$ cat src/rtl/mips_main_fsm.sv
// mips_main_fsm
//   Moore main controller for the multicycle MIPS core. It steps through fetch, decode and
//   execute based on the instruction opcode. It drives the datapath mux selects and write
//   strobes. It also drives the ALUOp field for the ALU decoder and the PCWrite/Branch pair.
//   External logic combines that pair as PCEn = PCWrite | (Branch & zero).
//   Supported opcodes are lw, sw, R-type, beq, addi and j. Any other opcode returns to fetch
//   after decode and raises illegal_op for the decode cycle.
//
// Ports
//   clk        in   rising-edge clock
//   reset      in   asynchronous active-high reset; forces FETCH and masks all write strobes
//   op[5:0]    in   opcode from IR, stable from DECODE onward
//   IorD       out  memory address select (0 PC, 1 ALUOut)
//   MemWrite   out  data memory write strobe
//   IRWrite    out  instruction register load
//   PCWrite    out  unconditional PC load
//   Branch     out  conditional PC load request
//   ALUSrcA    out  ALU A select (0 PC, 1 rs)
//   ALUSrcB    out  ALU B select (00 rt, 01 4, 10 signimm, 11 signimm<<2)
//   ALUOp      out  ALU decoder control (00 add, 01 sub, 10 funct)
//   PCSrc      out  next-PC select (00 ALUResult, 01 ALUOut, 10 jump target)
//   RegDst     out  write register select (0 rt, 1 rd)
//   MemtoReg   out  writeback select (0 ALUOut, 1 memory data)
//   RegWrite   out  register file write enable
//   state[3:0] out  current state code
//   illegal_op out  high in DECODE when op is unsupported

module mips_main_fsm (
    input  logic       clk,
    input  logic       reset,
    input  logic [5:0] op,
    output logic       IorD,
    output logic       MemWrite,
    output logic       IRWrite,
    output logic       PCWrite,
    output logic       Branch,
    output logic       ALUSrcA,
    output logic [1:0] ALUSrcB,
    output logic [1:0] ALUOp,
    output logic [1:0] PCSrc,
    output logic       RegDst,
    output logic       MemtoReg,
    output logic       RegWrite,
    output logic [3:0] state,
    output logic       illegal_op
);

    localparam logic [5:0] OP_RTYPE = 6'b000000;
    localparam logic [5:0] OP_LW    = 6'b100011;
    localparam logic [5:0] OP_SW    = 6'b101011;
    localparam logic [5:0] OP_BEQ   = 6'b000100;
    localparam logic [5:0] OP_ADDI  = 6'b001000;
    localparam logic [5:0] OP_J     = 6'b000010;

    typedef enum logic [3:0] {
        StFetch  = 4'd0,
        StDecode = 4'd1,
        StMemAdr = 4'd2,
        StMemRd  = 4'd3,
        StMemWb  = 4'd4,
        StMemWr  = 4'd5,
        StExec   = 4'd6,
        StAluWb  = 4'd7,
        StBranch = 4'd8,
        StAddiEx = 4'd9,
        StAddiWb = 4'd10,
        StJump   = 4'd11
    } state_t;

    state_t state_q, state_d;

    // Strobe values before reset masking.
    logic mem_write_raw;
    logic ir_write_raw;
    logic pc_write_raw;
    logic branch_raw;
    logic reg_write_raw;

    logic op_supported;

    always_ff @(posedge clk or posedge reset) begin
        if (reset) begin
            state_q <= StFetch;
        end else begin
            state_q <= state_d;
        end
    end

    always_comb begin
        op_supported = 1'b0;
        case (op)
            OP_RTYPE, OP_LW, OP_SW, OP_BEQ, OP_ADDI, OP_J: op_supported = 1'b1;
            default:                                       op_supported = 1'b0;
        endcase
    end

    // Next-state logic.
    always_comb begin
        state_d = StFetch;
        case (state_q)
            StFetch:  state_d = StDecode;
            StDecode: begin
                case (op)
                    OP_LW, OP_SW: state_d = StMemAdr;
                    OP_RTYPE:     state_d = StExec;
                    OP_BEQ:       state_d = StBranch;
                    OP_ADDI:      state_d = StAddiEx;
                    OP_J:         state_d = StJump;
                    default:      state_d = StFetch;
                endcase
            end
            // op is looked at again here to pick the load or store path.
            StMemAdr: begin
                case (op)
                    OP_LW:   state_d = StMemRd;
                    OP_SW:   state_d = StMemWr;
                    default: state_d = StFetch;
                endcase
            end
            StMemRd:  state_d = StMemWb;
            StExec:   state_d = StAluWb;
            StAddiEx: state_d = StAddiWb;
            StMemWb, StMemWr, StAluWb, StBranch, StAddiWb, StJump: state_d = StFetch;
            // Codes 12-15 have no state and go straight back to fetch.
            default:  state_d = StFetch;
        endcase
    end

    // Moore outputs. Every signal starts at 0, and each state sets only the signals it needs.
    always_comb begin
        IorD          = 1'b0;
        mem_write_raw = 1'b0;
        ir_write_raw  = 1'b0;
        pc_write_raw  = 1'b0;
        branch_raw    = 1'b0;
        ALUSrcA       = 1'b0;
        ALUSrcB       = 2'b00;
        ALUOp         = 2'b00;
        PCSrc         = 2'b00;
        RegDst        = 1'b0;
        MemtoReg      = 1'b0;
        reg_write_raw = 1'b0;
        case (state_q)
            StFetch: begin
                ir_write_raw = 1'b1;
                pc_write_raw = 1'b1;
                ALUSrcB      = 2'b01;
            end
            StDecode: begin
                // Precompute the branch target while the opcode is being decoded.
                ALUSrcB = 2'b11;
            end
            StMemAdr: begin
                ALUSrcA = 1'b1;
                ALUSrcB = 2'b10;
            end
            StMemRd: begin
                IorD = 1'b1;
            end
            StMemWb: begin
                MemtoReg      = 1'b1;
                reg_write_raw = 1'b1;
            end
            StMemWr: begin
                IorD          = 1'b1;
                mem_write_raw = 1'b1;
            end
            StExec: begin
                ALUSrcA = 1'b1;
                ALUOp   = 2'b10;
            end
            StAluWb: begin
                RegDst        = 1'b1;
                reg_write_raw = 1'b1;
            end
            StBranch: begin
                ALUSrcA    = 1'b1;
                ALUOp      = 2'b01;
                PCSrc      = 2'b01;
                branch_raw = 1'b1;
            end
            StAddiEx: begin
                ALUSrcA = 1'b1;
                ALUSrcB = 2'b10;
            end
            StAddiWb: begin
                reg_write_raw = 1'b1;
            end
            StJump: begin
                PCSrc        = 2'b10;
                pc_write_raw = 1'b1;
            end
            default: ;
        endcase
    end

    // Reset clears state_q asynchronously, and state_q is FETCH during reset, which would
    // raise IRWrite/PCWrite. The strobes are therefore also masked combinationally. This
    // keeps every write silent while reset is high, starting from the moment it asserts.
    assign MemWrite = mem_write_raw & ~reset;
    assign IRWrite  = ir_write_raw  & ~reset;
    assign PCWrite  = pc_write_raw  & ~reset;
    assign Branch   = branch_raw    & ~reset;
    assign RegWrite = reg_write_raw & ~reset;

    assign state      = state_q;
    assign illegal_op = (state_q == StDecode) && !op_supported;

endmodule
$ cat config.mk
export PLATFORM = asap7
export DESIGN_NAME = mips_main_fsm
export DESIGN_NICKNAME = d
export VERILOG_FILES = /design/src/rtl/mips_main_fsm.sv
export SDC_FILE = /design/constraint.sdc
export NUM_CORES = 1
export LEC_CHECK = 0
export BUFFER_PORTS_ARGS = -buffer_cell BUFx3_ASAP7_75t_R
export CAP_MARGIN = 20
export CORE_MARGIN = 1
export CORE_UTILIZATION = 47
export CORNER = TC
export DETAILED_ROUTE_END_ITERATION = 6
export GPL_TIMING_DRIVEN = 1
export PLACE_DENSITY = 0.9
export SETUP_SLACK_MARGIN = 50.0
export SYNTH_ARGS = -nofsm -noshare
export SYNTH_HDL_FRONTEND = slang
export SYNTH_SLANG_ARGS = --single-unit
$ cat constraint.sdc
# times in ps, capacitances in fF
create_clock -name clk -period 305 [get_ports clk]
set_clock_uncertainty 10 [all_clocks]
set_input_delay 91.5 -clock clk [delete_from_list [all_inputs] [get_ports clk]]
set_output_delay 91.5 -clock clk [all_outputs]
set_load 2 [all_outputs]
==> metrics.log, run 1 <==
[metrics] run status: stopped before the end
[metrics] last stage the flow got to: global routing (5_1_grt)
[metrics] error msg: [ERROR DPL-0038] Utilization greater than 100%, impossible to legalize
[metrics] number of instances in the synthesized netlist: 73
[metrics] Final Wtd Congestion: 0.509
[metrics] Sink Count: 4
[metrics] TritonCTS Buffers: 3
[metrics] chip width: 6.09 µm
[metrics] distinct cell type count of the synthesized netlist: 24
[metrics] warnings from Yosys: 1
[metrics] starting utilization of the core area: 51.3%
[metrics] cell types with the highest counts after synthesis: INVx1_ASAP7_75t_R (8), AND3x1_ASAP7_75t_R (7), AND4x1_ASAP7_75t_R (7), OA21x2_ASAP7_75t_R (7)
[metrics] Post-CTS Hold Fix Bufs: 0
[metrics] number of H-tree levels: 1
[metrics] kind of the worst endpoint: top-level output
[metrics] share of the synthesized area in the top cell type: 19.3%
[metrics] number of primary I/O pins: 28
[metrics] Root Driver: BUFx2_ASAP7_75t_R
[metrics] async set-or-reset flop fraction in the synthesized netlist: 100%
[metrics] sequential area share after synthesis: 19.3%
[metrics] maximum number of pins on one net before global-route repair: 10
[metrics] worst setup endpoint GRT: RegWrite
[metrics] Area contributors post-synth: DFFASRHQNx1_ASAP7_75t_R (19%), AND4x1_ASAP7_75t_R (9.1%), OA21x2_ASAP7_75t_R (9.1%), AND3x1_ASAP7_75t_R (7.8%), XOR2x2_ASAP7_75t_R (6.1%)
[metrics] estimated wirelength of the detail-placed design: 173 µm
[metrics] maximum count of clock buffers along a single path: 2
[metrics] average cell area after synthesis: 0.108 µm²
[metrics] cell type contributing the most total cell area after synthesis: DFFASRHQNx1_ASAP7_75t_R
[metrics] cell row count: 14
[metrics] number of input and output port buffers inserted: 27
[metrics] commonest register cell after synthesis: DFFASRHQNx1_ASAP7_75t_R
[metrics] synthesized cell area: 7.86 µm²
[metrics] die span in y: 6.09 µm
[metrics] Seq cells post-synth: 4
[metrics] cell with the most instances after synthesis: INVx1_ASAP7_75t_R
-- timing repair --
action | 4_1_cts
hold endpoints to repair | 0
pin swaps | 13
endpoints found under the setup margin | 22
setup buffers | 10
gates resized for setup | 22
-- cell families after synthesis --
| logic type | synth area share (%) |
|---|---|
| AND/OR/NAND/NOR | 36.0 |
| buffers and inverters | 14.7 |
| AO/OA/AOI/OAI | 21.7 |
| flip-flops | 19.3 |
| XOR/XNOR | 6.12 |
| adder cells (fa/ha/maj) | 1.67 |
| other | 0.557 |
-- through the flow --
step	util (%)	setup TNS, ps	setup slack, ps	instance area (µm²)	cells
after floorplan	-	0	23.8	8.50	76
after global placement	80.4	-8.13	-8.13	12.3	140
after detailed placement	80.4	-9.65	-9.65	12.3	140
after CTS	93.3	-181	-25.2	14.3	153
==> run 2: changes to the inputs <==
Settings changed: CORE_AREA set to 1 1 9.1 9.3, CORE_MARGIN 1 to unset, CORE_UTILIZATION 47 to unset, DIE_AREA set to 0 0 10.1 10.3, PLACE_DENSITY 0.9 to unset, PLACE_DENSITY_LB_ADDON set to 0.15, SETUP_SLACK_MARGIN 50.0 to unset.
==> metrics.log, run 2 <==
[metrics] number of primary I/O pins: 28
[metrics] WS Path Type: flip-flop to output port
[metrics] Seq cells post-synth: 4
[metrics] r2r setup slk: 35 ps
[metrics] power density over the cells: 10500 nW/µm²
[metrics] total routing usage reported by global routing: 3.05%
[metrics] estimated wirelength of the detail-placed design: 206 µm
[metrics] synthesized cell area: 7.86 µm²
[metrics] post-detailed-route wirelength per cell: 1.35 µm
[metrics] cell types with the highest counts after synthesis: INVx1_ASAP7_75t_R (8), AND3x1_ASAP7_75t_R (7), AND4x1_ASAP7_75t_R (7), OA21x2_ASAP7_75t_R (7)
[metrics] arrival time of data at the critical path endpoint: 227 ps
[metrics] VDD IR-drop max: 1.35 mV
[metrics] final global-route overflow total: 0
[metrics] minimum hold slack: 81.2 ps
[metrics] maximum number of pins on one net before global-route repair: 8
[metrics] DR vias/cell: 4.69
[metrics] detailed-routing iteration count for the pre-antenna-repair pass: 2
[metrics] final worst-path setup slack: -23.9 ps
[metrics] cell with the most instances after synthesis: INVx1_ASAP7_75t_R
[metrics] violations in the final reports: negative setup slack
[metrics] Layout area overhead: 91.5%
[metrics] share of the synthesized area in the top cell type: 19.3%
[metrics] area taken by multi-input logic gates: 5.44 µm²
[metrics] count of routing violations after the opening detailed-route iteration: 4
[metrics] critical path startpoint category: flip-flop
[metrics] cells on worst reg2reg path: 7
[metrics] routed via count: 891
[metrics] unrepaired setup endpoints after global routing: true
[metrics] Cells after DPL: 173
[metrics] warnings from Yosys: 1
[metrics] maximum count of clock buffers along a single path: 2
[metrics] total area of sequential cells: 1.52 µm²
[metrics] WL M2: 100 µm
[metrics] worst-case setup slack after placement: -14.9 ps
[metrics] die span in y: 10.3 µm
[metrics] Sink Count: 4
[metrics] Clock Pin Slew Worst Setup and Hold Paths: 9 ps
[metrics] worst min-delay path class: primary input to async pin
[metrics] number of antenna-violating nets in the routed design: 0
[metrics] chip width: 10.1 µm
[metrics] type of element capturing the critical path: output port
[metrics] f_max: 3040 MHz
[metrics] Root Driver: BUFx2_ASAP7_75t_R
[metrics] worst setup path endpoint: PCWrite
[metrics] Psw: 60.4 µW
[metrics] most frequent standard cell in the layout excluding fill and tap cells: BUFx3_ASAP7_75t_R
[metrics] M4 Wirelength: 20 µm
[metrics] Routed Wire Length: 256 µm
[metrics] required time at the endpoint of the critical path: 204 ps
[metrics] starting utilization of the core area: 12.1%
[metrics] clock tree from TritonCTS: built
[metrics] async set-or-reset flop fraction in the synthesized netlist: 100%
[metrics] vias in the first global route: 904
[metrics] number of flip-flops in the largest register: 4
[metrics] run status: complete, but fails checks
[metrics] n_diodes: 0
[metrics] area of the die: 104 µm²
[metrics] register share of total power: 13.0%
[metrics] critical path peak fanout: 7
[metrics] cell type contributing the most total cell area after synthesis: DFFASRHQNx1_ASAP7_75t_R
[metrics] cell with the biggest individual delay on the critical path: DFFASRHQNx1_ASAP7_75t_R
[metrics] Post-CTS Hold Fix Bufs: 0
[metrics] Slew Limit Headroom: 84.0%
[metrics] core region area: 65.2 µm²
[metrics] sequence of cells on the critical path: BUFx3, INVx4, AND3x1, OA21x2, BUFx6f
[metrics] transition time at the pin with the least slew margin: 51.1 ps
[metrics] part of the total power dissipated in the clock network: 9.9%
[metrics] distinct cell type count of the synthesized netlist: 24
[metrics] final instance count without filler cells: 190
[metrics] worst reg2reg endpoint: state[2]
[metrics] number of H-tree levels: 1
[metrics] filler instances: 336
[metrics] amount of wire on M3 after detailed routing: 118 µm
[metrics] number of instances in the synthesized netlist: 73
[metrics] cell row count: 30
[metrics] number of input and output port buffers inserted: 27
[metrics] insertion delay to the later sink of the worst-skew pair: 34 ps
[metrics] Lkg Pwr: 0.0176 µW
[metrics] Tcrit/Tclk final: 108%
[metrics] fraction of final layout cells with drive strength greater than 1: 67.7%
[metrics] sequential area share after synthesis: 19.3%
[metrics] worst stage delay on the critical path: 72 ps
[metrics] combinational group share of total power: 77.2%
[metrics] Reg2Reg Launch Point: state[1]
[metrics] Internal: 97.7 µW
[metrics] DRC violations left: 0
[metrics] final critical delay including setup and external delays: 329 ps
[metrics] # setup viols final: 13
[metrics] final hold violation count: 0
[metrics] maxcap violations: 0
[metrics] Sw Ratio: 38.2%
[metrics] Area contributors post-synth: DFFASRHQNx1_ASAP7_75t_R (19%), AND4x1_ASAP7_75t_R (9.1%), OA21x2_ASAP7_75t_R (9.1%), AND3x1_ASAP7_75t_R (7.8%), XOR2x2_ASAP7_75t_R (6.1%)
[metrics] average cell area after synthesis: 0.108 µm²
[metrics] highest-count cells in the layout ignoring fill and taps: BUFx3_ASAP7_75t_R (51), INVx1_ASAP7_75t_R (8), AND4x1_ASAP7_75t_R (7), OA21x2_ASAP7_75t_R (7)
[metrics] Final Wtd Congestion: 0.482
[metrics] commonest register cell after synthesis: DFFASRHQNx1_ASAP7_75t_R
[metrics] wire length of the first global-routing pass: 411 µm
[metrics] Max Slew Vio Count: 0
[metrics] TritonCTS Buffers: 3
[metrics] worst setup path startpoint: state[1]
[metrics] post-layout net count: 140
==> run 2: cell counts after synthesis <==
No cell type changed its count.
==> run 2: area by class of cell <==
class | instances | area share (%)
clock buffers | 3 | 1.45
inverters | 12 | 4.26
multi-input cells | 50 | 36.1
flip-flops and latches | 4 | 10.1
well taps | 60 | 11.6
tie cells | 4 | 1.16
repair buffers | 57 | 35.3
==> run 2: power by group through the flow <==
stage	sequential [µW]	combinational, µW	clock [µW]
floorplan	20.1	64.8	0
global placement	21.3	104	0
global route	20.7	127	16.4
finish	20.5	122	15.6
detailed placement	21.3	104	0
CTS	20.8	117	15.8
==> run 2: metal layers <==
layer  up-vias  share of wire, %  GRT usage (%)
M7           -                 0              0
M1         364                 -              -
M5           0               6.3           2.07
M2         465                39           6.33
M4          15               7.8          0.717
M6           0                 0              0
M3          47                46           5.82
==> run 2: cell families (layout without fill, tap and decap cells) <==
kind of cell / after synthesis / after routing / synth area share, %
xor gates and xnor gates: 3 / 3 / 6.12
adders and majority gates: 1 / 1 / 1.67
AOI/OAI and AO/OA: 16 / 16 / 21.7
and+or+nand+nor: 30 / 30 / 36.0
other: 1 / 4 / 0.557
buffers and inverters: 18 / 72 / 14.7
DFF: 4 / 4 / 19.3
==> run 2: metrics by stage <==
stage	utilization, %	TNS [ps]	power, µW	cell area (µm²)
2_1_floorplan	-	0	84.9	7.99
3_3_place_gp	19.9	-14.7	125	13.0
3_5_place_dp	19.9	-14.9	125	13.0
4_1_cts	22.4	-194	153	14.6
5_1_grt	23.1	-254	164	15.0
6_report	23.1	-188	158	15.0
==> run 2: repair_timing <==
action	CTS	global route
setup buffers	11	3
resized for setup	6	4
pin swaps	8	5
setup endpoints to repair	13	13
==> run 2: worst max-delay path, delay by kind of cell, from the launching register on <==
family / cells / cell delay, ps
AOI/OAI and AO/OA: 1 / 25
buffers and inverters: 3 / 65
DFF: 1 / 72
and+or+nand+nor: 1 / 29
==> run 2: how the worst min path moves through the flow <==
stage	to	slack (ps)	start	cells past startpoint
6_report	state[0]	81	reset	3
5_1_grt	state[0]	86	reset	3
3_3_place_gp	state[0]	97	state[1]	2
4_1_cts	state[0]	83	reset	3
2_1_floorplan	state[0]	76	reset	1
3_5_place_dp	state[0]	98	state[1]	2
No activity file was read; power rests on OpenSTA's default activity.
==> run 3: changes to the inputs <==
Settings changed: MAX_ROUTING_LAYER set to M5.
==> metrics.log, run 3 (same netlist as run 2, synthesis figures left out) <==
[metrics] run status: complete, but fails checks
[metrics] violations in the final reports: negative setup slack
[metrics] core region area: 65.2 µm²
[metrics] clock tree from TritonCTS: built
[metrics] Psw: 59.5 µW
[metrics] cell with the biggest individual delay on the critical path: DFFASRHQNx1_ASAP7_75t_R
[metrics] insertion delay to the later sink of the worst-skew pair: 34 ps
[metrics] worst setup path startpoint: state[1]
[metrics] final hold violation count: 0
[metrics] Post-CTS Hold Fix Bufs: 0
[metrics] required time at the endpoint of the critical path: 204 ps
[metrics] Sink Count: 4
[metrics] critical path peak fanout: 7
[metrics] n_diodes: 0
[metrics] Routed Wire Length: 247 µm
[metrics] Root Driver: BUFx2_ASAP7_75t_R
[metrics] total routing usage reported by global routing: 3.88%
[metrics] starting utilization of the core area: 12.1%
[metrics] combined buffer and inverter count along the critical path: 2
[metrics] final worst-path setup slack: -24.3 ps
[metrics] highest-count cells in the layout ignoring fill and taps: BUFx3_ASAP7_75t_R (47), INVx1_ASAP7_75t_R (8), AND4x1_ASAP7_75t_R (7), OA21x2_ASAP7_75t_R (7), BUFx6f_ASAP7_75t_R (7)
[metrics] Max Slew Vio Count: 0
[metrics] Clock Pin Slew Worst Setup and Hold Paths: 9 ps
[metrics] number of antenna-violating nets in the routed design: 0
[metrics] Tcrit/Tclk final: 108%
[metrics] DRC violations left: 0
[metrics] WS Path Type: flip-flop to output port
[metrics] estimated wirelength of the detail-placed design: 202 µm
[metrics] unrepaired setup endpoints after global routing: true
[metrics] power density over the cells: 10400 nW/µm²
[metrics] part of the total power dissipated in the clock network: 9.9%
[metrics] maximum count of clock buffers along a single path: 2
[metrics] Sw Ratio: 38.2%
[metrics] maximum number of pins on one net before global-route repair: 11
[metrics] register share of total power: 13.2%
[metrics] area of the die: 104 µm²
[metrics] number of flip-flops in the largest register: 4
[metrics] Reg2Reg Launch Point: state[2]
[metrics] Layout area overhead: 90.0%
[metrics] # setup viols final: 14
[metrics] transition time at the pin with the least slew margin: 52.5 ps
[metrics] CP delay by family, top: compound AO/OA/AOI/OAI gates
[metrics] die span in y: 10.3 µm
[metrics] worst stage delay on the critical path: 70 ps
[metrics] critical path startpoint category: flip-flop
[metrics] chip width: 10.1 µm
[metrics] maxcap violations: 0
[metrics] most frequent standard cell in the layout excluding fill and tap cells: BUFx3_ASAP7_75t_R
[metrics] detailed-routing iteration count for the pre-antenna-repair pass: 2
[metrics] type of element capturing the critical path: output port
[metrics] cells on worst reg2reg path: 6
[metrics] vias in the first global route: 866
[metrics] worst reg2reg endpoint: state[2]
[metrics] Final Power: 156 µW
[metrics] f_max: 3040 MHz
[metrics] Final Wtd Congestion: 0.517
[metrics] Internal: 96.4 µW
[metrics] r2r setup slk: 55 ps
[metrics] Lkg Pwr: 0.0175 µW
[metrics] final global-route overflow total: 0
[metrics] wire length of the first global-routing pass: 399 µm
[metrics] TritonCTS Buffers: 3
[metrics] cell row count: 30
[metrics] worst-case setup slack after placement: -15.6 ps
[metrics] filler instances: 327
[metrics] arrival time of data at the critical path endpoint: 228 ps
[metrics] VDD IR-drop max: 1.97 mV
[metrics] post-detailed-route wirelength per cell: 1.32 µm
[metrics] worst min-delay path class: primary input to async pin
[metrics] DR vias/cell: 4.55
[metrics] combinational group share of total power: 76.9%
[metrics] count of routing violations after the opening detailed-route iteration: 3
[metrics] number of input and output port buffers inserted: 27
[metrics] post-layout net count: 137
[metrics] fraction of final layout cells with drive strength greater than 1: 66.9%
[metrics] final critical delay including setup and external delays: 329 ps
[metrics] sequence of cells on the critical path: BUFx6f, OA211x2, OA21x2, OA21x2, BUFx6f
[metrics] number of primary I/O pins: 28
[metrics] Slew Limit Headroom: 83.6%
[metrics] number of H-tree levels: 1
[metrics] routed via count: 851
## run 3: power groups by stage
stage / clock [µW] / combinational [µW] / sequential, µW
floorplan: 0 / 64.8 / 20.1
global placement: 0 / 105 / 21.1
detailed placement: 0 / 105 / 21.0
CTS: 15.7 / 110 / 20.6
global route: 16.7 / 125 / 20.9
finish: 15.4 / 120 / 20.6
## run 3: through the flow
stage               setup TNS, ps  cell area [µm²]  hold WS (ps)  instances  utilization, %
detailed placement          -15.6             13.0          98.9        173            20.0
global route                 -223             14.9          86.4        187            22.9
CTS                          -140             13.9          84.4        182            21.4
floorplan                       0             7.99          75.7         76               -
global placement            -14.5             13.0          99.0        173            20.0
finish                       -141             14.9          84.2        187            22.9
## run 3: worst max-delay path by stage
stage	end	slack, ps	cells past startpoint
final	RegWrite	-24	5
after CTS	PCWrite	-24	5
after detailed placement	illegal_op	-16	6
after global routing	RegWrite	-28	5
after floorplan	PCWrite	15	4
after global placement	illegal_op	-14	6
## run 3: per-layer routing
metal	wire, µm	GRT usage [%]	vias to the layer above
M1	-	-	358
M6	0	-	0
M7	0	-	-
M2	101	6.49	434
M3	112	5.41	42
M5	17	2.19	0
M4	16	0.597	17
## run 3: area by class of cell
| cell class | count | area (µm²) | share of cell area [%] |
|---|---|---|---|
| well taps | 60 | 1.75 | 11.7 |
| inverters | 12 | 0.642 | 4.30 |
| multi-input cells | 50 | 5.50 | 36.8 |
| clock buffers | 3 | 0.219 | 1.46 |
| repair buffers | 54 | 5.13 | 34.4 |
| flip-flops and latches | 4 | 1.52 | 10.2 |
| tie cells | 4 | 0.175 | 1.17 |
## run 3: repair_timing
| action | in CTS | in global routing |
|---|---|---|
| resized for setup | 4 | 9 |
| setup buffers | 6 | 5 |
| endpoints found under the setup margin | 13 | 13 |
| cloned | 0 | 0 |
| pin swaps | 4 | 6 |
## run 3: worst register-to-register path: stages (launching register included)
cell	delay, ps
DFFASRHQNx1_ASAP7_75t_R	74
BUFx3_ASAP7_75t_R	31
BUFx3_ASAP7_75t_R	19
BUFx3_ASAP7_75t_R	21
XOR2x2_ASAP7_75t_R	33
AO33x2_ASAP7_75t_R	28
AO21x1_ASAP7_75t_R	17
